[config.mk]
export PLATFORM = ihp-sg13g2
export DESIGN_NAME = switcher
export DESIGN_NICKNAME = d
export VERILOG_FILES = /design/src/rtl/switcher.sv
export SDC_FILE = /design/constraint.sdc
export NUM_CORES = 1
export LEC_CHECK = 0
export BUFFER_PORTS_ARGS = -buffer_cell sg13g2_buf_2
export CAP_MARGIN = 20
export CORE_AREA = 18 18 81 84
export CTS_BUF_LIST = sg13g2_buf_4 sg13g2_buf_8
export DETAILED_ROUTE_END_ITERATION = 8
export DIE_AREA = 0 0 99 102
export RECOVER_POWER = 100
export SLEW_MARGIN = 20
export SYNTH_ARGS = -nofsm -noshare
export SYNTH_HDL_FRONTEND = slang
export SYNTH_SLANG_ARGS = --single-unit
[constraint.sdc]
create_clock -name CLK -period 1.5 [get_ports CLK]
set_clock_uncertainty 0.2 [all_clocks]
set_input_delay 0.225 -clock CLK [delete_from_list [all_inputs] [get_ports CLK]]
set_output_delay 0.225 -clock CLK [all_outputs]
set_load 0.01 [all_outputs]
[src/rtl/switcher.sv]
// switcher: three-digit 7-segment driver with manual select or auto-scan multiplexing
module switcher #(
   parameter int SCAN_DIV = 4
) (
   input  logic       CLK,
   input  logic       RST,
   input  logic [1:0] SEL,
   input  logic       AUTO,
   input  logic [3:0] DIG1,
   input  logic [3:0] DIG2,
   input  logic [3:0] DIG3,
   output logic       D1,
   output logic       D2,
   output logic       D3,
   output logic [6:0] SEG
);
   localparam int PW = SCAN_DIV > 1 ? $clog2(SCAN_DIV) : 1;
   localparam logic [PW-1:0] PRE_LAST = PW'(SCAN_DIV - 1);
   logic [1:0]    idx;
   logic [PW-1:0] pre;
   logic [1:0]    pick;
   logic [3:0]    val;
   logic [6:0]    seg_next;
   // digit currently selected: scan index in auto mode, SEL otherwise; code 3 means blank
   always_comb begin
      pick = AUTO ? idx : SEL;
      val  = pick == 2'd0 ? DIG1 : pick == 2'd1 ? DIG2 : DIG3;
   end
   // hex to {g,f,e,d,c,b,a} decode of the selected digit value
   always_comb begin
      case (val)
         4'h0: seg_next = 7'h3F;
         4'h1: seg_next = 7'h06;
         4'h2: seg_next = 7'h5B;
         4'h3: seg_next = 7'h4F;
         4'h4: seg_next = 7'h66;
         4'h5: seg_next = 7'h6D;
         4'h6: seg_next = 7'h7D;
         4'h7: seg_next = 7'h07;
         4'h8: seg_next = 7'h7F;
         4'h9: seg_next = 7'h6F;
         4'hA: seg_next = 7'h77;
         4'hB: seg_next = 7'h7C;
         4'hC: seg_next = 7'h39;
         4'hD: seg_next = 7'h5E;
         4'hE: seg_next = 7'h79;
         default: seg_next = 7'h71;
      endcase
   end
   // scan prescaler and digit index advance only in auto mode and hold otherwise
   always_ff @(posedge CLK) begin
      if (RST) begin
         idx <= 2'd0;
         pre <= '0;
      end else if (AUTO) begin
         if (idx == 2'd3) begin
            idx <= 2'd0;
         end else if (pre == PRE_LAST) begin
            pre <= '0;
            idx <= idx == 2'd2 ? 2'd0 : idx + 2'd1;
         end else begin
            pre <= pre + 1'b1;
         end
      end
   end
   // enables and segments registered together from one selection so they always agree
   always_ff @(posedge CLK) begin
      if (RST) begin
         D1  <= 1'b0;
         D2  <= 1'b0;
         D3  <= 1'b0;
         SEG <= 7'h00;
      end else begin
         D1  <= pick == 2'd0;
         D2  <= pick == 2'd1;
         D3  <= pick == 2'd2;
         SEG <= pick == 2'd3 ? 7'h00 : seg_next;
      end
   end
endmodule

After elaboration in Yosys (flattened, before gate mapping)
Memory sizes are Yosys's and may differ from the RTL's. A register that Yosys moved wholly into a read port is not among the register bits.
Index checks and enable logic that the tools add are counted.
Widths: inputs -> output; s select.

operators by class
  add/subtract/negate cells = 2
  equality and inequality tests = 6
  muxes and demuxes = 7
  bitwise operators = 1
  reductions and logical operators = 5

operators by type and width
  cell                 count
  $eq 2x2->1 const B   5
  $mux 2               5
  $mux 4               2
  $add 2x1->2 const B  2
  $reduce_and 2->1     2
  $eq 2x1->1 const B   1
  $logic_not 2->1      1
  $reduce_bool 2->1    1
  $reduce_or 2->1      1
  $not 1->1            1

word-level totals
  register bits after elaboration = 7
  bits in read-only memories = 112
  input port bits = 17
  output and inout bits = 10
  word-level logic and storage cells = 27
  memories = 1

memories
  name              words  width  read ports  clocked after memory_dff  write ports  line  source
  (name not given)  16     7      1           1                         0            31    case (val)

Longest topological paths before layout
Gate-level depths: netlist (run 1).

  depth after elaboration = 4
  depth in mapped cells = 8
  gate-level depth less buffers = 6

Least setup slack after synthesis (run 1)
OpenSTA, ideal clock, no wires.

  kind = input-to-reg
  from = input AUTO
  to = register SEG[5]
  setup time = 125 ps
  data arrival time = 1081 ps
  required time = 1175 ps
  setup slack = 95 ps
  cell stages on the path = 8
  path buffers = 2
  cells stage by stage = mux2_1 buf_8 mux2_1 mux2_2 buf_4 nand2_2 nor3_1 nor3_2

on the way
  longest elaborated chain between the ends = 4
  elaborated cells between the ends (all ways) = 7
  those cells by class = 2 x eq/ne; 3 x mux; 2 x reduce/logical

RTL lines
  element               line  source
  start, declared       8     input logic AUTO,
  $mux 2 *              26    pick = AUTO ? idx : SEL;
  $eq 2x1->1            27    val = pick == 2'd0 ? DIG1 : pick == 2'd1 ? DIG2 : DIG3;
  $mux 4 (2 in series)  27
  end, declared         15    output logic [6:0] SEG

Every way passes the cells marked *; elsewhere a longest branch is shown, timed or not.
A chain may end at the register's enable or synchronous reset.

Final worst setup path (run 1)
  from = register idx[1]
  to = register SEG[0]

on the way
  longest elaborated chain between the ends = 4
  elaborated cells between the ends (all ways) = 7
  those cells by class = 2 x eq/ne; 3 x mux; 2 x reduce/logical

RTL lines
  element                 line  source
  start, declared         19    logic [1:0] idx;
  start signal, assigned  60    idx <= idx == 2'd2 ? 2'd0 : idx + 2'd1;
  $mux 2 *                26
  $eq 2x1->1              27
  $mux 4 (2 in series)    27

Marked as above.

==> results of run 1 <==
-- layout by cell type, fill, tap and decap left out, drive strengths merged, types with 3 or more instances in the layout --
master  netlist  final
o21ai         7      7
a21o          4      4
nor2          5      5
mux2          9      9
inv           3      3
nand2         5      5
a21oi         9      9
tiehi         1     14
dfrbpq       14     14
nor3         10     10
buf           6     49
nor4          3      3
and2          5      5
-- metrics by stage --
step,std cells,hold slack [ns]
6_report,147,0.0219
5_1_grt,147,0.0270
4_1_cts,147,0.0245
3_5_place_dp,144,0.141
3_3_place_gp,144,0.130
2_1_floorplan,104,0.0809
-- cell usage after synthesis (3+ instances only) --
cell	instances
a21o_1	4
a21oi_1	7
and2_1	5
dfrbpq_1	14
mux2_1	7
nand2_1	4
nor2_1	4
nor3_1	9
nor4_1	3
o21ai_1	7
-- cell type report --
cell class | instances | area (um2) | area share
Clock buffer | 3 | 43.5 | 0.0219
Inverter | 3 | 18.1 | 0.00914
Multi-Input combinational cell | 67 | 749 | 0.378
Sequential cell | 14 | 686 | 0.346
Tie cell | 14 | 102 | 0.0512
Timing Repair Buffer | 46 | 386 | 0.195
-- repair_timing --
action                     in CTS  in global routing
hold buffers                    0                  0
gates resized for setup         0                  2
setup endpoints to repair       0                  2
-- power by group through the flow --
| stage | Sequential, W | Combinational (W) | Clock [W] |
|---|---|---|---|
| 6_report | 0.000546 | 0.000164 | 0.000145 |
| 5_1_grt | 0.000547 | 0.000184 | 0.000166 |
| 4_1_cts | 0.000546 | 0.000170 | 0.000151 |
| 3_5_place_dp | 0.000553 | 0.000169 | 0 |
| 3_3_place_gp | 0.000552 | 0.000164 | 0 |
| 2_1_floorplan | 0.000558 | 0.000105 | 0 |
-- how the worst max path moves through the flow --
stage / from / end / cells past startpoint
after floorplan: AUTO / SEG[5] / 8
after global placement: AUTO / SEG[1] / 7
after detailed placement: AUTO / SEG[6] / 8
after CTS: idx[0] / SEG[1] / 7
after global routing: idx[1] / SEG[1] / 7
final: idx[1] / SEG[0] / 7
-- routing by layer --
| metal | global-route usage | up-vias | part of all wire |
|---|---|---|---|
| Metal1 | - | 428 | - |
| Metal5 | 0 | - | 0 |
| Metal4 | 0 | 0 | 0.018 |
| Metal2 | 0.113 | 322 | 0.55 |
| Metal3 | 0.0587 | 11 | 0.43 |
-- critical path: stages, from the launching register on --
cell and delay, ns:
dfrbpq_1 0.24, mux2_1 0.16, inv_2 0.08, mux2_2 0.18
buf_4 0.11, nand2_2 0.06, nor3_1 0.17, nor4_1 0.07
-- cells by family after synthesis --
family	synth area share
multiplexers	0.108
XOR/XNOR	0.0281
AND/OR/NAND/NOR	0.195
other	0.00469
buffers and inverters	0.0715
AO/OA/AOI/OAI	0.150
flip-flops	0.443
-- sequential cells by signal, summed over array words and instances (netlist names) --
name	cells
SEG	7
idx	2
pre	2
D1	1
D2	1
D3	1
==> results.yml, run 1 <==
status:
  status: "finished clean"
place:
  portBuffers: 26
  placed_area_um2: 1950
  pre_cts_ws_ns: -0.0590
  dpl.hpwl_um: 2360
  routabilityCongestion: 0.553
drt:
  drt_iter0_markers: 38
  drt_drc_violations_left: 0
  drtPass1Iterations: 4
  wl_metal3_um: 1190
  ant_nets: 0
  viasPerCell: 5.18
  metal4_length_um: 50
  routed-via-count: 761
  wl_per_cell_um: 18.9
  drt-metal2-wl_um: 1540
  wl_um: 2780
logic_synthesis:
  syn_avg_cell_area_um2: 17.0
  synth_seq_area_share: 0.443
  ys_warn_count: 1
  synth_area_leaders: "dfrbpq_1, mux2_1, nor3_1, a21oi_1, o21ai_1"
  ys_types: 29
  synth_cells: 91
  synth-seq-cells: 14
  syn_area_um2: 1550
  yosysTopAreaCell: "dfrbpq_1"
  synth_top_area_share: 0.443
  ys.flop_type: "dfrbpq_1"
global_routing:
  grt_max_degree: 9
  grt_pass1_vias: 788
  antenna_found_initial: 0
  grt_pass1_wl_um: 4640
  grt.overflow.total: 0
  track_usage: 0.0415
power:
  leakagePower_nw: 130
  internal_power_w: 0.000695
  pwr-share-clk: 0.170
  power.switching_w: 0.000160
  peakVddDrop_mv: 1.87
  power.density_nw_per_um2: 431
  p_comb_frac: 0.192
  swShare: 0.187
  power.total_w: 0.000855
  seq_power_share: 0.638
floorplan:
  initial_core_util: 0.386
  core-area_um2: 4010
  tap_cells: 0
  fp-row-count: 17
  dieArea_um2: 10100
  dieWidth_um: 99
  dieHeight_um: 102
  ios: 27
sta:
  slew_viol_final: 0
  finalSetupViolations: 0
  fin_setup_tns_ns: 0
  fmax_mhz: 719
  worstMarginPinSlew_ns: 0.176
  min_period_ns: 1.39
  post-route-period-util: 0.927
  layout_setup_ws_ns: 0.109
  grt_setup_unrepaired: "no"
  drv_fanout: 0
  maxSlewHeadroom: 0.930
  hold_violations: 0
hold_path:
  hp-start: "RST"
  hold_depth: 2
  hold_class: "input port to flip-flop"
  hold_end: "pre[0]"
clock_tree:
  clock-sinks: 14
  clock_latency_ns: 0.18
  root_buffer: "buf_4"
  cts_setup_buffers: 0
  cts_buffers: 3
  cts_tree: "done"
  clock_path_buffers: 2
  h-tree-depth: 1
  clk_pin_slew_ns: 0.05
cells_and_area:
  area_growth_syn_to_layout_pct: 28.3
  final_area_um2: 1980
  antenna_cells: 0
  fin_nets: 166
  layout-drive-gt1-share: 0.224
  fillers: 269
  final_util: 0.495
setup_path:
  cp.arrival_ns: 1.24
  rr_worst_depth: 7
  worstReg2RegStart: "idx[1]"
  end_kind: "flip-flop"
  required_ns: 1.35
  crit_fanout: 6
  crit_type: "flip-flop to flip-flop"
  critPathLaunchType: "flip-flop"
  r2r_end: "SEG[0]"
  r2r_slack_ns: 0.11
run:
  drv_cap: 0
Power figures use the tool's default switching activity.
==> run 2, diff against run 1 <==
--- a/config.mk
+++ b/config.mk
@@ -5,6 +5,7 @@
 export SDC_FILE = /design/constraint.sdc
 export NUM_CORES = 1
 export LEC_CHECK = 0
+export ABC_AREA = 1
 export BUFFER_PORTS_ARGS = -buffer_cell sg13g2_buf_2
 export CAP_MARGIN = 20
 export CORE_AREA = 18 18 81 84
==> run 2 against run 1 <==
Against the previous run:
- largest cell class unchanged
- highest routed layer unchanged
- sequential share of layout area fell by 0.89 points
- total power rose by 0.11%
- critical endpoint unchanged
- critical path type unchanged
- die area did not move
- setup slack got worse by 0.0088 ns
- routed wire length rose by 9.3%
==> results.yml, run 2 <==
clock_tree:
  cts_tree: "done"
  clock_path_buffers: 2
  clock_latency_ns: 0.17
  root_buffer: "buf_4"
  clk_pin_slew_ns: 0.04
  h-tree-depth: 1
  clock-sinks: 14
  cts_buffers: 3
global_routing:
  grt.overflow.total: 0
  grt_max_degree: 8
  track_usage: 0.0439
  grt_pass1_vias: 895
  antenna_found_initial: 0
  grt_pass1_wl_um: 4930
drt:
  ant_nets: 0
  routed-via-count: 872
  viasPerCell: 5.10
  wl_um: 3040
  drtPass1Iterations: 4
  drt_iter0_markers: 60
  drt_drc_violations_left: 0
  wl_per_cell_um: 17.8
place:
  dpl.hpwl_um: 2500
  portBuffers: 26
  placed_area_um2: 1960
  routabilityCongestion: 0.543
  dp_cells: 163
sta:
  post-route-period-util: 0.933
  fmax_mhz: 714
  slew_viol_final: 0
  worstMarginPinSlew_ns: 0.193
  finalSetupViolations: 0
  maxSlewHeadroom: 0.923
  hold_violations: 0
  drv_fanout: 0
  min_period_ns: 1.40
  hold_slack_ns: 0.00593
power:
  seq_power_share: 0.636
  leakagePower_nw: 128
  p_comb_frac: 0.197
  internal_power_w: 0.000685
  pwr-share-clk: 0.167
  peakVddDrop_mv: 1.25
  power.switching_w: 0.000171
  power.total_w: 0.000856
  power.density_nw_per_um2: 419
  swShare: 0.200
setup_path:
  crit_type: "flip-flop to flip-flop"
  required_ns: 1.36
  critPathLaunchType: "flip-flop"
  crit_fanout: 5
  slowest_delay_ns: 0.24
  crit_slowest_cell: "dfrbpq_1"
  end_kind: "flip-flop"
  cp_cell_sequence: "nand2_1 -> nand2_2 -> inv_2 -> nand2_2 -> nor2b_2 -> nor3_2 -> buf_1 -> inv_2 -> nand2_1 -> nand3_1 -> nor2b_1"
  path_delay_family: "simple AND/OR/NAND/NOR gates"
  cp.buffers_inverters: 3
  cp.arrival_ns: 1.26
cells_and_area:
  final_area_um2: 2040
  layoutNonFillerInstCount: 171
  largest_register: "SEG"
  largest_reg_flops: 7
  mostFrequentLayoutCells: "nand2_1, buf_1, buf_2, tiehi, dfrbpq_1"
  layout-drive-gt1-share: 0.275
  layout_commonest_cell: "nand2_1"
  multi_input_area_um2: 787
  area_growth_syn_to_layout_pct: 30.2
  seq_area_um2: 688
  fin_nets: 190
  antenna_cells: 0
  fillers: 262
  top_regs: "SEG (7), idx (2), pre (2)"
logic_synthesis:
  yosys-top-cells-count: "nand2_1, dfrbpq_1, nand2_2"
  synth_seq_area_share: 0.437
  synth-seq-cells: 14
  syn_area_um2: 1570
  ys_types: 18
  synth_top_area_share: 0.437
  yosysTopAreaCell: "dfrbpq_1"
  synth_area_leaders: "dfrbpq_1, nand2_1, nand2_2, a21oi_1, nand3_1"
  yosysMostFrequentCell: "nand2_1"
  ys.flop_type: "dfrbpq_1"
  ys_warn_count: 1
  syn_avg_cell_area_um2: 13.8
  synth_cells: 114
status:
  status: "finished clean"
run:
  drv_cap: 0
floorplan:
  tap_cells: 0
  dieArea_um2: 10100
  dieHeight_um: 102
  dieWidth_um: 99
  core-area_um2: 4010
  fp-row-count: 17
  initial_core_util: 0.391
  ios: 27
hold_path:
  hold_class: "input port to flip-flop"
run 2: changes by cell type after synthesis, sizes merged, moves of 5 or more:
cell   change
nand3     +10
and2       -5
inv        +9
mux2       -9
buf        -5
nor2b      +8
nand2     +31
run 2: cells by family (layout without fill, tap and decap cells):
group,count (synthesis),count (layout),synth area share
AND/OR/NAND/NOR,69,69,0.398
buffers and inverters,13,57,0.0624
flip-flops,14,14,0.437
AO/OA/AOI/OAI,17,17,0.0983
other,1,14,0.00462
run 2: area by class of cell:
type,count,share of cell area
clock buffers,3,0.0213
inverters,12,0.0373
multi-input cells,86,0.385
flip-flops and latches,14,0.337
tie cells,14,0.0497
repair buffers,42,0.170
run 2: worst paths after layout:
path | from | end | slack [ns] | cells past startpoint
worst max-delay path | idx[0] | SEG[0] | 0.10 | 11
worst min register to register | pre[1] | pre[1] | 0.09 | 1
worst min-delay path | RST | idx[1] | 0.006 | 2
worst max register to register | idx[0] | SEG[0] | 0.10 | 11
run 2: timing repair:
| item | CTS | global route |
|---|---|---|
| hold buffers | 0 | 0 |
| gates resized for setup | 0 | 8 |
| endpoints found under the hold margin | 0 | 0 |
| endpoints found under the setup margin | 0 | 6 |
| setup buffers | 0 | 5 |
run 2: through the flow:
stage                util  setup TNS [ns]  worst slack, ns
floorplan               -               0            0.221
global placement    0.488               0           0.0107
detailed placement  0.488         -0.0882          -0.0301
CTS                 0.499               0           0.0606
global route        0.510         -0.0301          -0.0144
finish              0.510               0            0.100
run 2: worst reg2reg max path: cells and delay by family (launching register included):
kind | cells | stage delay (ns)
buffers and inverters | 3 | 0.25
DFF | 1 | 0.24
and+or+nand+nor | 8 | 0.61
run 2: power groups by stage:
stage	clock network [W]	registers [W]	logic, W
final	0.000143	0.000544	0.000169
after global routing	0.000161	0.000546	0.000191
after detailed placement	0	0.000551	0.000162
after global placement	0	0.000551	0.000159
after floorplan	0	0.000557	0.0000945
after CTS	0.000147	0.000545	0.000162
run 2: per-layer routing:
metal | part of all wire | routed length (um) | GRT usage | vias to the layer above
Metal1 | - | - | - | 481
Metal2 | 0.54 | 1630 | 0.114 | 379
Metal3 | 0.44 | 1340 | 0.0665 | 12
Metal4 | 0.021 | 65 | 0 | 0
Metal5 | 0 | 0 | 0 | -
==> run 3, diff against run 2 <==
==> constraint.sdc (replaced) <==
create_clock -name CLK -period 1.64 [get_ports CLK]
set_clock_uncertainty 0.2 [all_clocks]
set_input_delay 0.246 -clock CLK [delete_from_list [all_inputs] [get_ports CLK]]
set_output_delay 0.246 -clock CLK [all_outputs]
set_load 0.01 [all_outputs]
==> run 3 against run 2 <==
Against the previous run:
- critical path depth unchanged
- routed wire length decreased by 3.5%
- setup slack improved by 0.045 ns
- non-clock buffer count decreased by 10
- via count decreased by 5.4%
- global-route usage decreased by 0.073 points
- critical endpoint unchanged
- largest power group unchanged
==> results.yml, run 3 (synthesis results as in run 2) <==
status:
  status: "finished clean"
cells_and_area:
  antenna_cells: 0
  layout-drive-gt1-share: 0.242
  top_regs: "SEG (7), idx (2), pre (2)"
  fin_nets: 180
  layoutNonFillerInstCount: 161
  mostFrequentLayoutCells: "nand2_1, buf_2, buf_1, dfrbpq_1, tiehi"
  area_growth_syn_to_layout_pct: 23.8
  layout_commonest_cell: "nand2_1"
  largest_register: "SEG"
  fillers: 256
  multi_input_area_um2: 775
  largest_reg_flops: 7
  final_util: 0.485
  seq_area_um2: 686
drt:
  wl_per_cell_um: 18.2
  ant_nets: 0
  viasPerCell: 5.12
  drtPass1Iterations: 4
  drt_drc_violations_left: 0
  wl_um: 2930
  drt_iter0_markers: 45
  routed-via-count: 825
global_routing:
  grtUsagemetal3: 0.0676
  use_metal4: 0
  grt.overflow.total: 0
  grt_pass1_wl_um: 4780
  antenna_found_initial: 0
  grt.metal2_usage: 0.109
  track_usage: 0.0432
  busiest_layer: "Metal2"
  grt_pass1_vias: 847
  grt_max_degree: 9
power:
  power.total_w: 0.000768
  leakagePower_nw: 135
  power.density_nw_per_um2: 395
  peakVddDrop_mv: 1.18
sta:
  grt_setup_unrepaired: "no"
  hold_violations: 0
  drv_fanout: 0
  post-route-period-util: 0.911
  fin_setup_tns_ns: 0
  maxSlewHeadroom: 0.891
  worstMarginPinSlew_ns: 0.273
  slew_viol_final: 0
  hold_slack_ns: 0.0202
  min_period_ns: 1.49
  fmax_mhz: 669
  finalSetupViolations: 0
hold_path:
  hp-start: "RST"
  hold_class: "input port to flip-flop"
  hold_end: "idx[1]"
  hold_depth: 2
setup_path:
  cp_cell_sequence: "inv_1 -> nand2_2 -> nand2_2 -> buf_2 -> nand2_2 -> nor2b_2 -> nor3_2 -> inv_2 -> nand2_1 -> nand3_1 -> nor2b_1"
  rr_worst_depth: 11
  cp.buffers_inverters: 3
  crit_type: "flip-flop to flip-flop"
  r2r_slack_ns: 0.15
  crit_fanout: 8
  required_ns: 1.51
  crit_slowest_cell: "nor3_2"
  slowest_delay_ns: 0.22
  critPathLaunchType: "flip-flop"
  cp.arrival_ns: 1.36
  crit_path_frequent_cell: "nand2_2"
  end_kind: "flip-flop"
  r2r_end: "SEG[0]"
  path_delay_family: "simple AND/OR/NAND/NOR gates"
  worstReg2RegStart: "idx[1]"
floorplan:
  tap_cells: 0
  ios: 27
  dieArea_um2: 10100
  fp-row-count: 17
  dieHeight_um: 102
  initial_core_util: 0.391
  core-area_um2: 4010
  dieWidth_um: 99
place:
  dp_cells: 156
  routabilityCongestion: 0.557
  dpl.hpwl_um: 2490
  portBuffers: 26
clock_tree:
  cts_tree: "done"
  ctsResizeCount: 0
  cts_buffers: 3
  root_buffer: "buf_4"
  h-tree-depth: 1
  ctsHoldBuffers: 0
  clock_latency_ns: 0.17
  clk_pin_slew_ns: 0.04
  clock_path_buffers: 2
  clock-sinks: 14
run:
  drv_cap: 0
run 3: per-layer routing:
layer   vias up  wire length (um)
Metal1      458                 -
Metal2      353              1560
Metal3       14              1330
Metal4        0                44
Metal5        -                 0
run 3: worst max path at each step:
stage / from / endpoint / depth (start not counted) / slack [ns]
floorplan: SEL[1] / SEG[1] / 12 / 0.34
global placement: AUTO / SEG[1] / 11 / 0.08
detailed placement: AUTO / SEG[0] / 12 / 0.04
CTS: idx[1] / SEG[0] / 11 / 0.16
global route: idx[1] / SEG[0] / 11 / 0.02
finish: idx[1] / SEG[0] / 11 / 0.15
run 3: what timing repair did:
action / 4_1_cts / 5_1_grt
setup buffers: 0 / 2
setup endpoints to repair: 0 / 2
hold endpoints to repair: 0 / 0
run 3: power by group:
part           switching (W)  internal, W
Combinational      0.0000832    0.0000553
Clock              0.0000640    0.0000674
Sequential        0.00000439     0.000494
run 3: final cells by class:
cell class | count | share of cell area
tie | 14 | 0.0523
inverter | 12 | 0.0383
multi-input combinational | 86 | 0.399
sequential | 14 | 0.353
clock buffer | 3 | 0.0224
timing repair buffer | 32 | 0.135
run 3: metrics by stage:
| stage | area (um2) | setup WS (ns) |
|---|---|---|
| floorplan | 1660 | 0.340 |
| global placement | 1910 | 0.0764 |
| detailed placement | 1910 | 0.0357 |
| CTS | 1950 | 0.162 |
| global route | 1940 | 0.0212 |
| finish | 1940 | 0.145 |
